==> src/rtl/control_loop_dac_out_if.sv <==
// SPI-side handshake bundle for control_loop_dac_out.
// master drives the framed word and request; slave returns completion.
interface control_loop_dac_out_if #(
  parameter int WORD_W = 24
);
  logic [WORD_W-1:0] spi_word;
  logic              spi_arm;
  logic              spi_finished;

  modport master (
    output spi_word,
    output spi_arm,
    input  spi_finished
  );

  modport slave (
    input  spi_word,
    input  spi_arm,
    output spi_finished
  );
endinterface

==> src/rtl/control_loop_dac_out.sv <==
// Scales a Q21.43 adjustment to DAC counts (bit-serial), saturates, writes via SPI.
// Optional output slew limiting: define CONTROL_LOOP_DAC_SLEW_EN.
module control_loop_dac_out #(
  parameter int CONSTS_WHOLE = 21,
  parameter int CONSTS_FRAC  = 43,
  parameter int DAC_WID      = 20,
  parameter int SCALE_WID    = 19,
  parameter int SCALE_FRAC   = 16,
  parameter logic [SCALE_WID-1:0] DAC_SCALE = 268435,
  parameter logic [3:0] DAC_CMD = 4'b0001
) (
  input  logic                 i_clk,
  input  logic                 i_rst,
  input  logic                 i_arm,
  output logic                 o_finished,
  input  logic [CONSTS_WHOLE+CONSTS_FRAC-1:0] i_adj_val,
  output logic [DAC_WID-1:0]   o_dac_code,
  output logic                 o_saturated,
`ifdef CONTROL_LOOP_DAC_SLEW_EN
  input  logic [DAC_WID-2:0]   i_slew_max,
`endif
  control_loop_dac_out_if.master spi
);

  localparam int ADJ_W = CONSTS_WHOLE + CONSTS_FRAC;
  localparam int ACC_W = ADJ_W + SCALE_WID;
  localparam int SHIFT = CONSTS_FRAC + SCALE_FRAC;
  localparam int CNT_W = $clog2(SCALE_WID);
  localparam int WRD_W = DAC_WID + 4;

  localparam logic signed [ACC_W-1:0] CODE_MAX =
    ACC_W'((2 ** (DAC_WID - 1)) - 1);
  localparam logic signed [ACC_W-1:0] CODE_MIN =
    ACC_W'(-(2 ** (DAC_WID - 1)));

  typedef enum logic [2:0] {
    S_IDLE,
    S_MUL,
    S_SAT,
`ifdef CONTROL_LOOP_DAC_SLEW_EN
    S_SLEW,
`endif
    S_SPI_REQ,
    S_SPI_WAIT,
    S_DONE
  } state_t;

  state_t r_state;
  state_t w_next;

  logic [ADJ_W-1:0]        r_adj;
  logic signed [ACC_W-1:0] r_acc;
  logic [CNT_W-1:0]        r_cnt;
  logic [DAC_WID-1:0]      r_code;
  logic                    r_sat;
  logic [DAC_WID-1:0]      r_dac;
  logic                    r_finished;
  logic                    r_spi_arm;
  logic [WRD_W-1:0]        r_spi_word;

  logic signed [ACC_W-1:0] w_adj_ext;
  logic signed [ACC_W-1:0] w_addend;
  logic signed [ACC_W-1:0] w_shr;
  logic [DAC_WID-1:0]      w_sat_code;
  logic                    w_sat_hit;

  assign w_adj_ext = {{SCALE_WID{r_adj[ADJ_W-1]}}, r_adj};
  assign w_addend  = w_adj_ext << r_cnt;
  // Arithmetic shift floors toward -inf, matching the DAC rounding rule.
  assign w_shr     = r_acc >>> SHIFT;

  always_comb begin
    w_sat_code = w_shr[DAC_WID-1:0];
    w_sat_hit  = 1'b0;
    if (w_shr > CODE_MAX) begin
      w_sat_code = CODE_MAX[DAC_WID-1:0];
      w_sat_hit  = 1'b1;
    end else if (w_shr < CODE_MIN) begin
      w_sat_code = CODE_MIN[DAC_WID-1:0];
      w_sat_hit  = 1'b1;
    end
  end

`ifdef CONTROL_LOOP_DAC_SLEW_EN
  localparam logic signed [DAC_WID:0] LIM_MAX =
    (DAC_WID+1)'((2 ** (DAC_WID - 1)) - 1);
  localparam logic signed [DAC_WID:0] LIM_MIN =
    (DAC_WID+1)'(-(2 ** (DAC_WID - 1)));

  logic signed [DAC_WID:0] w_cur;
  logic signed [DAC_WID:0] w_req;
  logic signed [DAC_WID:0] w_lo;
  logic signed [DAC_WID:0] w_hi;
  logic signed [DAC_WID:0] w_slew_v;
  logic [DAC_WID-1:0]      w_slew_code;
  logic                    w_slew_hit;

  assign w_cur = {r_dac[DAC_WID-1], r_dac};
  assign w_req = {r_code[DAC_WID-1], r_code};
  assign w_lo  = w_cur - {2'b00, i_slew_max};
  assign w_hi  = w_cur + {2'b00, i_slew_max};

  always_comb begin
    w_slew_v   = w_req;
    w_slew_hit = 1'b0;
    if (w_req < w_lo) begin
      w_slew_v   = w_lo;
      w_slew_hit = 1'b1;
    end else if (w_req > w_hi) begin
      w_slew_v   = w_hi;
      w_slew_hit = 1'b1;
    end
    if (w_slew_v > LIM_MAX) begin
      w_slew_v = LIM_MAX;
    end else if (w_slew_v < LIM_MIN) begin
      w_slew_v = LIM_MIN;
    end
    w_slew_code = w_slew_v[DAC_WID-1:0];
  end
`endif

  always_ff @(posedge i_clk) begin
    if (i_rst) r_state <= S_IDLE;
    else       r_state <= w_next;
  end

  always_comb begin
    w_next = r_state;
    unique case (r_state)
      S_IDLE:     if (i_arm) w_next = S_MUL;
      S_MUL:      if (r_cnt == CNT_W'(SCALE_WID - 1)) w_next = S_SAT;
`ifdef CONTROL_LOOP_DAC_SLEW_EN
      S_SAT:      w_next = S_SLEW;
      S_SLEW:     w_next = S_SPI_REQ;
`else
      S_SAT:      w_next = S_SPI_REQ;
`endif
      S_SPI_REQ:  if (!spi.spi_finished) w_next = S_SPI_WAIT;
      S_SPI_WAIT: if (spi.spi_finished) w_next = S_DONE;
      S_DONE:     if (!i_arm) w_next = S_IDLE;
      default:    w_next = S_IDLE;
    endcase
  end

  always_ff @(posedge i_clk) begin
    if (i_rst) begin
      r_adj      <= '0;
      r_acc      <= '0;
      r_cnt      <= '0;
      r_code     <= '0;
      r_sat      <= 1'b0;
      r_dac      <= '0;
      r_finished <= 1'b0;
      r_spi_arm  <= 1'b0;
      r_spi_word <= '0;
    end else begin
      unique case (r_state)
        S_IDLE: begin
          r_finished <= 1'b0;
          if (i_arm) begin
            r_adj <= i_adj_val;
            r_acc <= '0;
            r_cnt <= '0;
          end
        end
        S_MUL: begin
          if (DAC_SCALE[r_cnt]) r_acc <= r_acc + w_addend;
          r_cnt <= r_cnt + CNT_W'(1);
        end
        S_SAT: begin
          r_code <= w_sat_code;
          r_sat  <= w_sat_hit;
        end
`ifdef CONTROL_LOOP_DAC_SLEW_EN
        S_SLEW: begin
          r_code <= w_slew_code;
          r_sat  <= r_sat | w_slew_hit;
        end
`endif
        S_SPI_REQ: begin
          if (!spi.spi_finished) begin
            r_spi_word <= {DAC_CMD, r_code};
            r_spi_arm  <= 1'b1;
          end
        end
        S_SPI_WAIT: begin
          if (spi.spi_finished) begin
            r_spi_arm  <= 1'b0;
            r_dac      <= r_code;
            r_finished <= 1'b1;
          end
        end
        S_DONE: begin
          if (!i_arm) r_finished <= 1'b0;
        end
        default: ;
      endcase
    end
  end

  assign o_finished   = r_finished;
  assign o_dac_code   = r_dac;
  assign o_saturated  = r_sat;
  assign spi.spi_word = r_spi_word;
  assign spi.spi_arm  = r_spi_arm;

endmodule

==> src/flat_wrapper.sv <==
// flat-port wrapper written by rule: the top's interface ports become plain ports
module control_loop_dac_out_flat 
#(
  parameter int CONSTS_WHOLE = 21,
  parameter int CONSTS_FRAC  = 43,
  parameter int DAC_WID      = 20,
  parameter int SCALE_WID    = 19,
  parameter int SCALE_FRAC   = 16,
  parameter logic [SCALE_WID-1:0] DAC_SCALE = 268435,
  parameter logic [3:0] DAC_CMD = 4'b0001
)
  (i_clk, i_rst, i_arm, o_finished, i_adj_val, o_dac_code, o_saturated, spi_spi_word, spi_spi_arm, spi_spi_finished);
  control_loop_dac_out_if spi_i ();
  input  logic i_clk;
  input  logic i_rst;
  input  logic i_arm;
  output logic o_finished;
  input  logic [CONSTS_WHOLE+CONSTS_FRAC-1:0] i_adj_val;
  output logic [DAC_WID-1:0] o_dac_code;
  output logic o_saturated;
  output wire logic [$bits(spi_i.spi_word)-1:0] spi_spi_word;
  output wire logic [$bits(spi_i.spi_arm)-1:0] spi_spi_arm;
  input wire logic [$bits(spi_i.spi_finished)-1:0] spi_spi_finished;
  assign spi_spi_word = spi_i.spi_word;
  assign spi_spi_arm = spi_i.spi_arm;
  assign spi_i.spi_finished = spi_spi_finished;
  control_loop_dac_out #(.CONSTS_WHOLE(CONSTS_WHOLE), .CONSTS_FRAC(CONSTS_FRAC), .DAC_WID(DAC_WID), .SCALE_WID(SCALE_WID), .SCALE_FRAC(SCALE_FRAC), .DAC_SCALE(DAC_SCALE), .DAC_CMD(DAC_CMD)) u_core (.i_clk(i_clk), .i_rst(i_rst), .i_arm(i_arm), .o_finished(o_finished), .i_adj_val(i_adj_val), .o_dac_code(o_dac_code), .o_saturated(o_saturated), .spi(spi_i));
endmodule
==> config.mk <==
export PLATFORM = ihp-sg13g2
export DESIGN_NAME = control_loop_dac_out_flat
export DESIGN_NICKNAME = d
export VERILOG_FILES = /design/src/rtl/control_loop_dac_out_if.sv /design/src/rtl/control_loop_dac_out.sv /design/src/flat_wrapper.sv
export SDC_FILE = /design/constraint.sdc
export NUM_CORES = 1
export LEC_CHECK = 0
export BUFFER_PORTS_ARGS = -buffer_cell sg13g2_buf_2
export CAP_MARGIN = 20
export CELL_PAD_IN_SITES_DETAIL_PLACEMENT = 1
export CELL_PAD_IN_SITES_GLOBAL_PLACEMENT = 2
export CORE_MARGIN = 20
export CORE_UTILIZATION = 45
export DETAILED_ROUTE_END_ITERATION = 16
export HOLD_SLACK_MARGIN = 0.05
export PLACE_DENSITY = 0.95
export SLEW_MARGIN = 20
export SYNTH_ARGS = -nofsm -noshare
export SYNTH_HDL_FRONTEND = slang
export SYNTH_SLANG_ARGS = --single-unit
==> constraint.sdc <==
create_clock -name i_clk -period 6.2 [get_ports i_clk]
set_input_delay 0.31 -clock i_clk [delete_from_list [all_inputs] [get_ports i_clk]]
set_output_delay 0.31 -clock i_clk [all_outputs]
set_load 0.02 [all_outputs]
==> Word-level counts from Yosys, hierarchy flattened <==
Memories as Yosys holds them, arrays and structs flattened. A register that Yosys moved wholly into a read port is not among the register bits.
Index checks and enable logic that the tools add are counted.
{ "totals": {"regBits": 219, "mem_bits_ro": 32, "input_bits": 68, "output_inout_bits": 47, "word_cells": 66, "n_memories": 1} }
{ "classes": {"add_sub_neg": 2, "n_lt_le_gt_ge": 3, "n_eq_ne": 12, "shifts": 1, "n_mux": 24, "bitwise": 1, "n_reduce_logical": 12} }
{ "memory_table": {"columns": ["memory", "depth", "width", "read_ports", "rd_clocked_by_memory_dff", "wr", "line", "text"], "rows": [
  ["(no name shown)", 32, 1, 1, 1, 0, "control_loop_dac_out.sv:167", "if (DAC_SCALE[r_cnt]) r_acc <= r_acc + w_addend;"]
]} }
{ "op_table": {"columns": ["operator", "count"], "rows": [
  ["$mux W83", 2],
  ["$pmux W83 S2", 1],
  ["$add A83 B83 Y83", 1],
  ["$shl A83 B5 Y83", 1],
  ["$mux W20", 2],
  ["$gt A24 B20 Y1 const B", 1],
  ["$lt A24 B20 Y1 const B", 1],
  ["$pmux W3 S6", 1],
  ["$mux W3", 5],
  ["$mux W5", 3],
  ["$pmux W5 S2", 1],
  ["$reduce_and A3 Y1", 3],
  ["$ne A2 B2 Y1 const B", 4],
  ["$reduce_and A2 Y1", 4],
  ["$mux W1", 7],
  ["$eq A3 B2 Y1 const B", 2],
  ["$eq A3 B3 Y1 const B", 2],
  ["$lt A5 B6 Y1 const B", 1],
  ["$add A5 B1 Y5 const B", 1],
  ["$eq A5 B5 Y1 const B", 1],
  ["$reduce_and A5 Y1", 1],
  ["$ne A2 B1 Y1 const B", 2],
  ["$reduce_bool A2 Y1", 2],
  ["$eq A3 B1 Y1 const B", 1],
  ["other kinds (5)", 5]
]} }

==> Longest topological paths before layout <==
Gate-level depths: netlist of run 1.
{ "depth": {"ltp_word": 5, "mapped_depth": 32, "depth_no_buf": 23} }

==> Worst setup path before layout of run 1 <==
No wires, ideal clock.
{ "synth_path": {"kind": "reg-to-reg", "startpoint": "reg u_core.r_cnt[1]", "endpoint": "reg u_core.r_acc[82]", "setup_time_ns": 0.124, "t_arrival_ns": 3.419, "t_required_ns": 6.076, "path_slack_ns": 2.657, "stages_incl_launch_ff": 32, "path_buffers": 8, "synth_period_minus_slack_ns": 3.543, "path_cell_list": "dfrbpq_1 -> buf_16 -> buf_16 -> buf_16 -> buf_8 -> buf_4 -> buf_4 -> buf_4 -> mux4_1 -> mux4_1 -> mux2_1 -> buf_2 -> nor2_1 -> o21ai_1 -> o21ai_1 -> nand3_1 -> and2_1 -> a21oi_1 -> nor2_1 -> o21ai_1 -> a21oi_1 -> or2_1 -> a22oi_1 -> o21ai_1 -> a221oi_1 -> nor3_2 -> o21ai_1 -> a21oi_2 -> xnor2_1 -> o21ai_1 -> mux2_1 -> a21oi_2"} }
{ "synth_between": {"elab_chain_len": 4} }
{ "synth_lines": {"columns": ["item", "line", "text"], "rows": [
  ["start, declared", "control_loop_dac_out.sv:53", "logic [CNT_W-1:0] r_cnt;"],
  ["start signal, assigned", "control_loop_dac_out.sv:168", "r_cnt <= r_cnt + CNT_W'(1);"],
  ["$shl A83 B5 Y83", "control_loop_dac_out.sv:68", "assign w_addend = w_adj_ext << r_cnt;"],
  ["$add A83 B83 Y83", "control_loop_dac_out.sv:167", null],
  ["$mux W83", "control_loop_dac_out.sv:167", null],
  ["$pmux W83 S2", "control_loop_dac_out.sv:157", "unique case (r_state)"],
  ["end signal, assigned", "control_loop_dac_out.sv:167", null],
  ["end, declared", "control_loop_dac_out.sv:52", "logic signed [ACC_W-1:0] r_acc;"]
]} }
Every way passes these cells. The select of a mux whose other input is x is not followed.
A chain may end at the register's enable or synchronous reset.

==> Worst setup path after layout of run 1 <==
{ "layout_path": {"startpoint": "reg u_core.r_cnt[3]", "endpoint": "reg u_core.r_acc[82]"} }
The elaborated chain is that of the path after synthesis.

==> flow_metrics.env, run 1 <==
export IMPL_initial_core_util=0.460
export IMPL_drtPass1Iterations=5
export IMPL_fillers=6064
export IMPL_cts_root_buf="buf_16"
export IMPL_setup_viol=0
export IMPL_clk_path_buf_depth=3
export IMPL_fin_total_pwr_w=0.00421
export IMPL_drv_fanout=0
export IMPL_power_switching_w=0.00105
export IMPL_wl_per_cell_um=31.1
export IMPL_hpwl_um=75100
export IMPL_yosys_area_top_type="dfrbpq_1"
export IMPL_ant_nets=0
export IMPL_holdBufCountCts=0
export IMPL_syn_area_per_cell_um2=13.9
export IMPL_synth_warnings=1
export IMPL_ys_flop_type="dfrbpq_1"
export IMPL_synth_cells=2775
export IMPL_pwr_share_clk=0.290
export IMPL_globalplace_congestion=0.520
export IMPL_cts_buffers=33
export IMPL_gr_usage_all_layers=0.105
export IMPL_status="finished, final reports clean"
export IMPL_via_per_inst=6.67
export IMPL_critical_path_max_fanout=8
export IMPL_drive_gt1_frac=0.0616
export IMPL_ys_types=42
export IMPL_endpoint_kind="flop"
export IMPL_vias=19713
export IMPL_ys_seq_area_frac=0.279
export IMPL_ir_worst_vdd_mv=10.8
export IMPL_io_buffers=111
export IMPL_drv_cap=0
export IMPL_grt_pass1_wl_um=142000
export IMPL_comb_power_share=0.216
export IMPL_rr_startpoint="u_core.r_cnt[3]"
export IMPL_cts_resized=0
export IMPL_cellLeakagePower_nw=2590
export IMPL_hold_start="i_adj_val[20]"
export IMPL_cts_tree="built"
export IMPL_fin_crit_ns=4.87
export IMPL_route_detailed_drc=0
export IMPL_taps=0
export IMPL_tightest_slew_ns=0.800
export IMPL_antenna_found_initial=0
export IMPL_start_kind="flop"
export IMPL_h_tree_depth=2
export IMPL_drv_slew=0
export IMPL_fin_cells=2956
export IMPL_fin_crit_sh=0.786
export IMPL_core_mm2=0.0840
export IMPL_use_metal3=0.172
export IMPL_final_hold_violation_count=0
export IMPL_netlist_top_cells_area="dfrbpq_1 28%, mux4_1 11%, nand2_1 7.0%"
export IMPL_worstSkewPairLatency_ns=0.27
export IMPL_antennaDiodeCount=0
export IMPL_finalWirelength_um=91800
export IMPL_arrival_ns=5.00
export IMPL_post_cts_setup_buffer_count=0
export IMPL_final_setup_tns_ns=0
export IMPL_metal2_usage=0.252
export IMPL_relSlewSlack=0.681
export IMPL_netlist_area_mm2=0.0386
export IMPL_cts_num_sinks=220
export IMPL_yosysTopAreaCellShare=0.279
export IMPL_p_sw_frac=0.250
export IMPL_drt_iter0_drc=1164
export IMPL_fin_skew_ns=0.0180
export IMPL_p_per_area_mw_per_mm2=104
export IMPL_internal_power_w=0.00315
export IMPL_rsz0062_at_grt="no"
export IMPL_synth_common_cells="373 x nand2_1, 284 x buf_1, 265 x a21oi_1"
export IMPL_yosysMostFrequentCell="nand2_1"
export IMPL_die_height_um=333
export IMPL_die_w_um=333
export IMPL_grtUsagemetal4=0.00491
export IMPL_critPathKind="reg -> reg"
export IMPL_holdCritPathClass="in -> reg"
export IMPL_seqPwrFrac=0.494
export IMPL_rows=76
export IMPL_grt_busiest_layer="Metal2"
export IMPL_fmax_mhz=205
export IMPL_die_area_mm2=0.111
export IMPL_syn2layout_area_growth_pct=4.87
export IMPL_final_net_count=3025
export IMPL_ys_ff_latch=220
export IMPL_grt_pass1_vias=20653
export IMPL_required_ns=6.33
export IMPL_grt_start_max_net_pins=9
export IMPL_cts_clk_slew_worst_paths_ns=0.03
export IMPL_overflow=0
export IMPL_place_inst=2922
export IMPL_io_pins=115
export IMPL_cp_startpoint="u_core.r_cnt[3]"
-- sequential cells by signal, indices dropped and copies added, names as in the netlist, named ones only --
signal	count
u_core.r_cnt	5
u_core.spi.spi_word	21
u_core.r_state	3
u_core.r_code	20
u_core.o_finished	1
u_core.o_saturated	1
u_core.r_acc	83
u_core.o_dac_code	20
u_core.r_adj	64
u_core.spi.spi_arm	1
-- final timing paths --
path / end / slack [ns] / cells after the start
max: u_core.r_acc[82] / 1.33 / 25
min: u_core.r_adj[20] / 0.21 / 3
max reg2reg: u_core.r_acc[82] / 1.33 / 25
min reg2reg: u_core.r_adj[9] / 0.29 / 2
-- worst max-delay path: stages (launching register included) --
cell	delay, ns
dfrbpq_1	0.30
buf_1	0.25
buf_1	0.23
mux2_1	0.17
mux4_1	0.25
nor3_1	0.07
nor4_1	0.66
xor2_1	0.26
nand4_1	0.29
or3_1	0.24
nor2_1	0.13
and3_1	0.19
a221oi_1	0.15
a21oi_2	0.12
o21ai_1	0.12
a21oi_1	0.12
a21oi_2	0.07
o21ai_1	0.17
a221oi_1	0.12
nor3_2	0.17
o21ai_1	0.12
a21oi_2	0.10
xnor2_1	0.08
o21ai_1	0.11
mux2_1	0.19
a21oi_2	0.06
-- layer usage --
layer / vias up / wire (µm) / part of all wire
Metal1: 9931 / - / -
Metal2: 9273 / 46700 / 0.51
Metal3: 499 / 41400 / 0.45
Metal4: 10 / 3610 / 0.039
Metal5: - / 57 / 0.00062
-- per-stage QoR --
stage	area, µm²	worst slack, ns	util	hold WS [ns]
floorplan	40200	2.66	-	0.283
global placement	39000	1.58	0.464	0.281
detailed placement	39000	1.39	0.464	0.291
CTS	40500	1.35	0.482	0.164
global route	40500	0.859	0.482	0.175
finish	40500	1.33	0.482	0.214
-- cell type report --
class / instances / area, µm² / area share
tie cells: 223 / 1620 / 0.0400
repair buffers: 327 / 2570 / 0.0636
clock inverters: 1 / 10.9 / 0.000269
flip-flops and latches: 220 / 10800 / 0.266
clock buffers: 33 / 1500 / 0.0370
multi-input cells: 2073 / 23600 / 0.582
inverters: 79 / 443 / 0.0109
-- kinds of logic after synthesis --
family | count (synthesis) | synth area share
muxes | 245 | 0.170
DFF | 220 | 0.279
xor gates and xnor gates | 101 | 0.0380
other | 2 | 0.000376
and+or+nand+nor | 1070 | 0.233
buffers and inverters | 480 | 0.110
AOI/OAI and AO/OA | 657 | 0.169
-- power by group through the flow --
stage	registers (W)	logic [W]	clock network, W
2_1_floorplan	0.00203	0.000753	0
3_3_place_gp	0.00209	0.000860	0
3_5_place_dp	0.00209	0.000894	0
4_1_cts	0.00208	0.000899	0.00123
5_1_grt	0.00208	0.000994	0.00129
6_report	0.00208	0.000910	0.00122
-- cells in the final DEF (no fill, tap or decap), types with 25 or more instances in the layout --
cell type	n
a21o_1	46
a21oi_1	265
a221oi_1	27
a22oi_1	101
and2_1	72
and3_1	25
buf_1	216
buf_16	33
buf_2	111
dfrbpq_1	220
inv_1	74
mux2_1	137
mux4_1	107
nand2_1	373
nand2b_1	43
nand3_1	64
nor2_1	251
nor2b_1	50
nor3_1	50
o21ai_1	206
or2_1	39
tiehi	220
xnor2_1	64
xor2_1	37
Note: power is estimated with default switching activity, not from simulation.
==> run 2: changes to the inputs <==
--- a/config.mk
+++ b/config.mk
@@ -10,10 +10,10 @@
 export CELL_PAD_IN_SITES_DETAIL_PLACEMENT = 1
 export CELL_PAD_IN_SITES_GLOBAL_PLACEMENT = 2
 export CORE_MARGIN = 20
-export CORE_UTILIZATION = 45
+export CORE_UTILIZATION = 41
 export DETAILED_ROUTE_END_ITERATION = 16
 export HOLD_SLACK_MARGIN = 0.05
-export PLACE_DENSITY = 0.95
+export PLACE_DENSITY = 0.89
 export SLEW_MARGIN = 20
 export SYNTH_ARGS = -nofsm -noshare
 export SYNTH_HDL_FRONTEND = slang
==> constraint.sdc (replaced) <==
create_clock -name i_clk -period 5 [get_ports i_clk]
set_input_delay 0.25 -clock i_clk [delete_from_list [all_inputs] [get_ports i_clk]]
set_output_delay 0.25 -clock i_clk [all_outputs]
set_load 0.02 [all_outputs]
==> flow_metrics.env, run 2 (synthesized netlist as in run 1, its figures left out) <==
export IMPL_die_height_um=347
export IMPL_layout_setup_ws_ns=0.448
export IMPL_drv_slew=0
export IMPL_cellLeakagePower_nw=3140
export IMPL_regMostFlops="u_core.r_acc"
export IMPL_syn2layout_area_growth_pct=5.19
export IMPL_antennaDiodeCount=0
export IMPL_tightest_slew_ns=0.605
export IMPL_fin_util=0.438
export IMPL_taps=0
export IMPL_final_setup_tns_ns=0
export IMPL_fin_crit_sh=0.910
export IMPL_layout_commonest_cell="nand2_1"
export IMPL_route_detailed_drc=0
export IMPL_dpl_worst_slack_ns=0.536
export IMPL_drtPass1Iterations=4
export IMPL_cts_resized=0
export IMPL_start_kind="flop"
export IMPL_grt_pass1_wl_um=142000
export IMPL_cts_num_sinks=220
export IMPL_post_cts_setup_buffer_count=0
export IMPL_final_cell_mix="373 x nand2_1, 265 x a21oi_1, 251 x nor2_1"
export IMPL_grt_pass1_vias=20604
export IMPL_holdCritPathClass="in -> reg"
export IMPL_place_inst=2936
export IMPL_setup_viol=0
export IMPL_core_mm2=0.0928
export IMPL_ir_worst_vdd_mv=5.74
export IMPL_fin_crit_ns=4.55
export IMPL_cts_clk_slew_worst_paths_ns=0.03
export IMPL_relSlewSlack=0.759
export IMPL_wl_per_cell_um=31.1
export IMPL_initial_core_util=0.416
export IMPL_rsz0062_at_grt="no"
export IMPL_ant_nets=0
export IMPL_worstSkewPairLatency_ns=0.27
export IMPL_p_per_area_mw_per_mm2=128
export IMPL_hpwl_um=76200
export IMPL_vias=19752
export IMPL_overflow=0
export IMPL_fmax_mhz=220
export IMPL_holdBufCountCts=0
export IMPL_cts_tree="built"
export IMPL_arrival_ns=4.69
export IMPL_drv_cap=0
export IMPL_required_ns=5.14
export IMPL_drv_fanout=0
export IMPL_antenna_found_initial=0
export IMPL_cts_buffers=33
export IMPL_io_pins=115
export IMPL_io_buffers=111
export IMPL_status="finished, final reports clean"
export IMPL_clk_path_buf_depth=3
export IMPL_die_w_um=347
export IMPL_fin_cells=2970
export IMPL_globalplace_congestion=0.508
export IMPL_cts_root_buf="buf_16"
export IMPL_die_area_mm2=0.120
export IMPL_h_tree_depth=2
export IMPL_fin_skew_ns=0.0130
export IMPL_critical_path_max_fanout=8
export IMPL_final_net_count=3039
export IMPL_grt_start_max_net_pins=9
export IMPL_via_per_inst=6.65
export IMPL_gr_usage_all_layers=0.0969
export IMPL_largest_register_ff_count=83
export IMPL_drt_iter0_drc=1242
export IMPL_critPathKind="reg -> reg"
export IMPL_final_hold_violation_count=0
export IMPL_endpoint_kind="flop"
export IMPL_drive_gt1_frac=0.0653
export IMPL_finalWirelength_um=92300
export IMPL_rows=80
export IMPL_holdWs_ns=0.156
run 2: cell count changes in the layout (fill, tap and decap cells not counted), sizes merged:
cell | before | now
buf | 360 | 374
run 2: area by class of cell:
| class | instances | area (µm²) |
|---|---|---|
| sequential | 220 | 10800 |
| multi-input combinational | 2073 | 23600 |
| clock inverter | 1 | 10.9 |
| clock buffer | 33 | 1500 |
| timing repair buffer | 341 | 2700 |
| tie | 223 | 1620 |
| fill | 6717 | 52100 |
| inverter | 79 | 443 |
run 2: path summary, 6_finish.rpt:
check | depth (start not counted) | end | slack (ns) | start
max reg2reg | 27 | u_core.r_acc[82] | 0.45 | u_core.r_cnt[1]
min reg2reg | 2 | u_core.spi.spi_word[3] | 0.29 | u_core.spi.spi_word[3]
min | 3 | u_core.r_adj[13] | 0.16 | i_adj_val[13]
max | 27 | u_core.r_acc[82] | 0.45 | u_core.r_cnt[1]
run 2: critical path, stage by stage, from the launching register on:
cell	delay, ns
dfrbpq_1	0.25
buf_1	0.28
buf_2	0.27
buf_1	0.24
buf_1	0.20
mux4_1	0.18
mux2_1	0.17
mux2_1	0.14
mux2_1	0.20
xnor2_1	0.14
nor4_1	0.31
nor4_1	0.10
o21ai_1	0.13
nand3b_1	0.16
nand2b_1	0.13
a21oi_2	0.08
o21ai_1	0.11
a21oi_1	0.12
a21oi_2	0.07
o21ai_1	0.19
a221oi_1	0.13
nor3_2	0.18
o21ai_1	0.11
a21oi_2	0.09
xnor2_1	0.07
o21ai_1	0.12
mux2_1	0.19
a21oi_2	0.05
run 2: routing by layer:
metal | wire, µm | GRT usage | share of wire
Metal5 | 75 | 0 | 0.00081
Metal4 | 3900 | 0.00509 | 0.042
Metal3 | 40900 | 0.157 | 0.44
Metal2 | 47400 | 0.234 | 0.51
run 2: where the power goes:
group          switching, W  internal (W)
combinational      0.000671      0.000459
clock              0.000547      0.000962
sequential        0.0000881       0.00249
run 2: stage by stage:
stage | power (W) | area [µm²]
CTS | 0.00523 | 40600
finish | 0.00522 | 40600
global route | 0.00542 | 40600
detailed placement | 0.00371 | 39100
floorplan | 0.00345 | 40200
global placement | 0.00366 | 39100
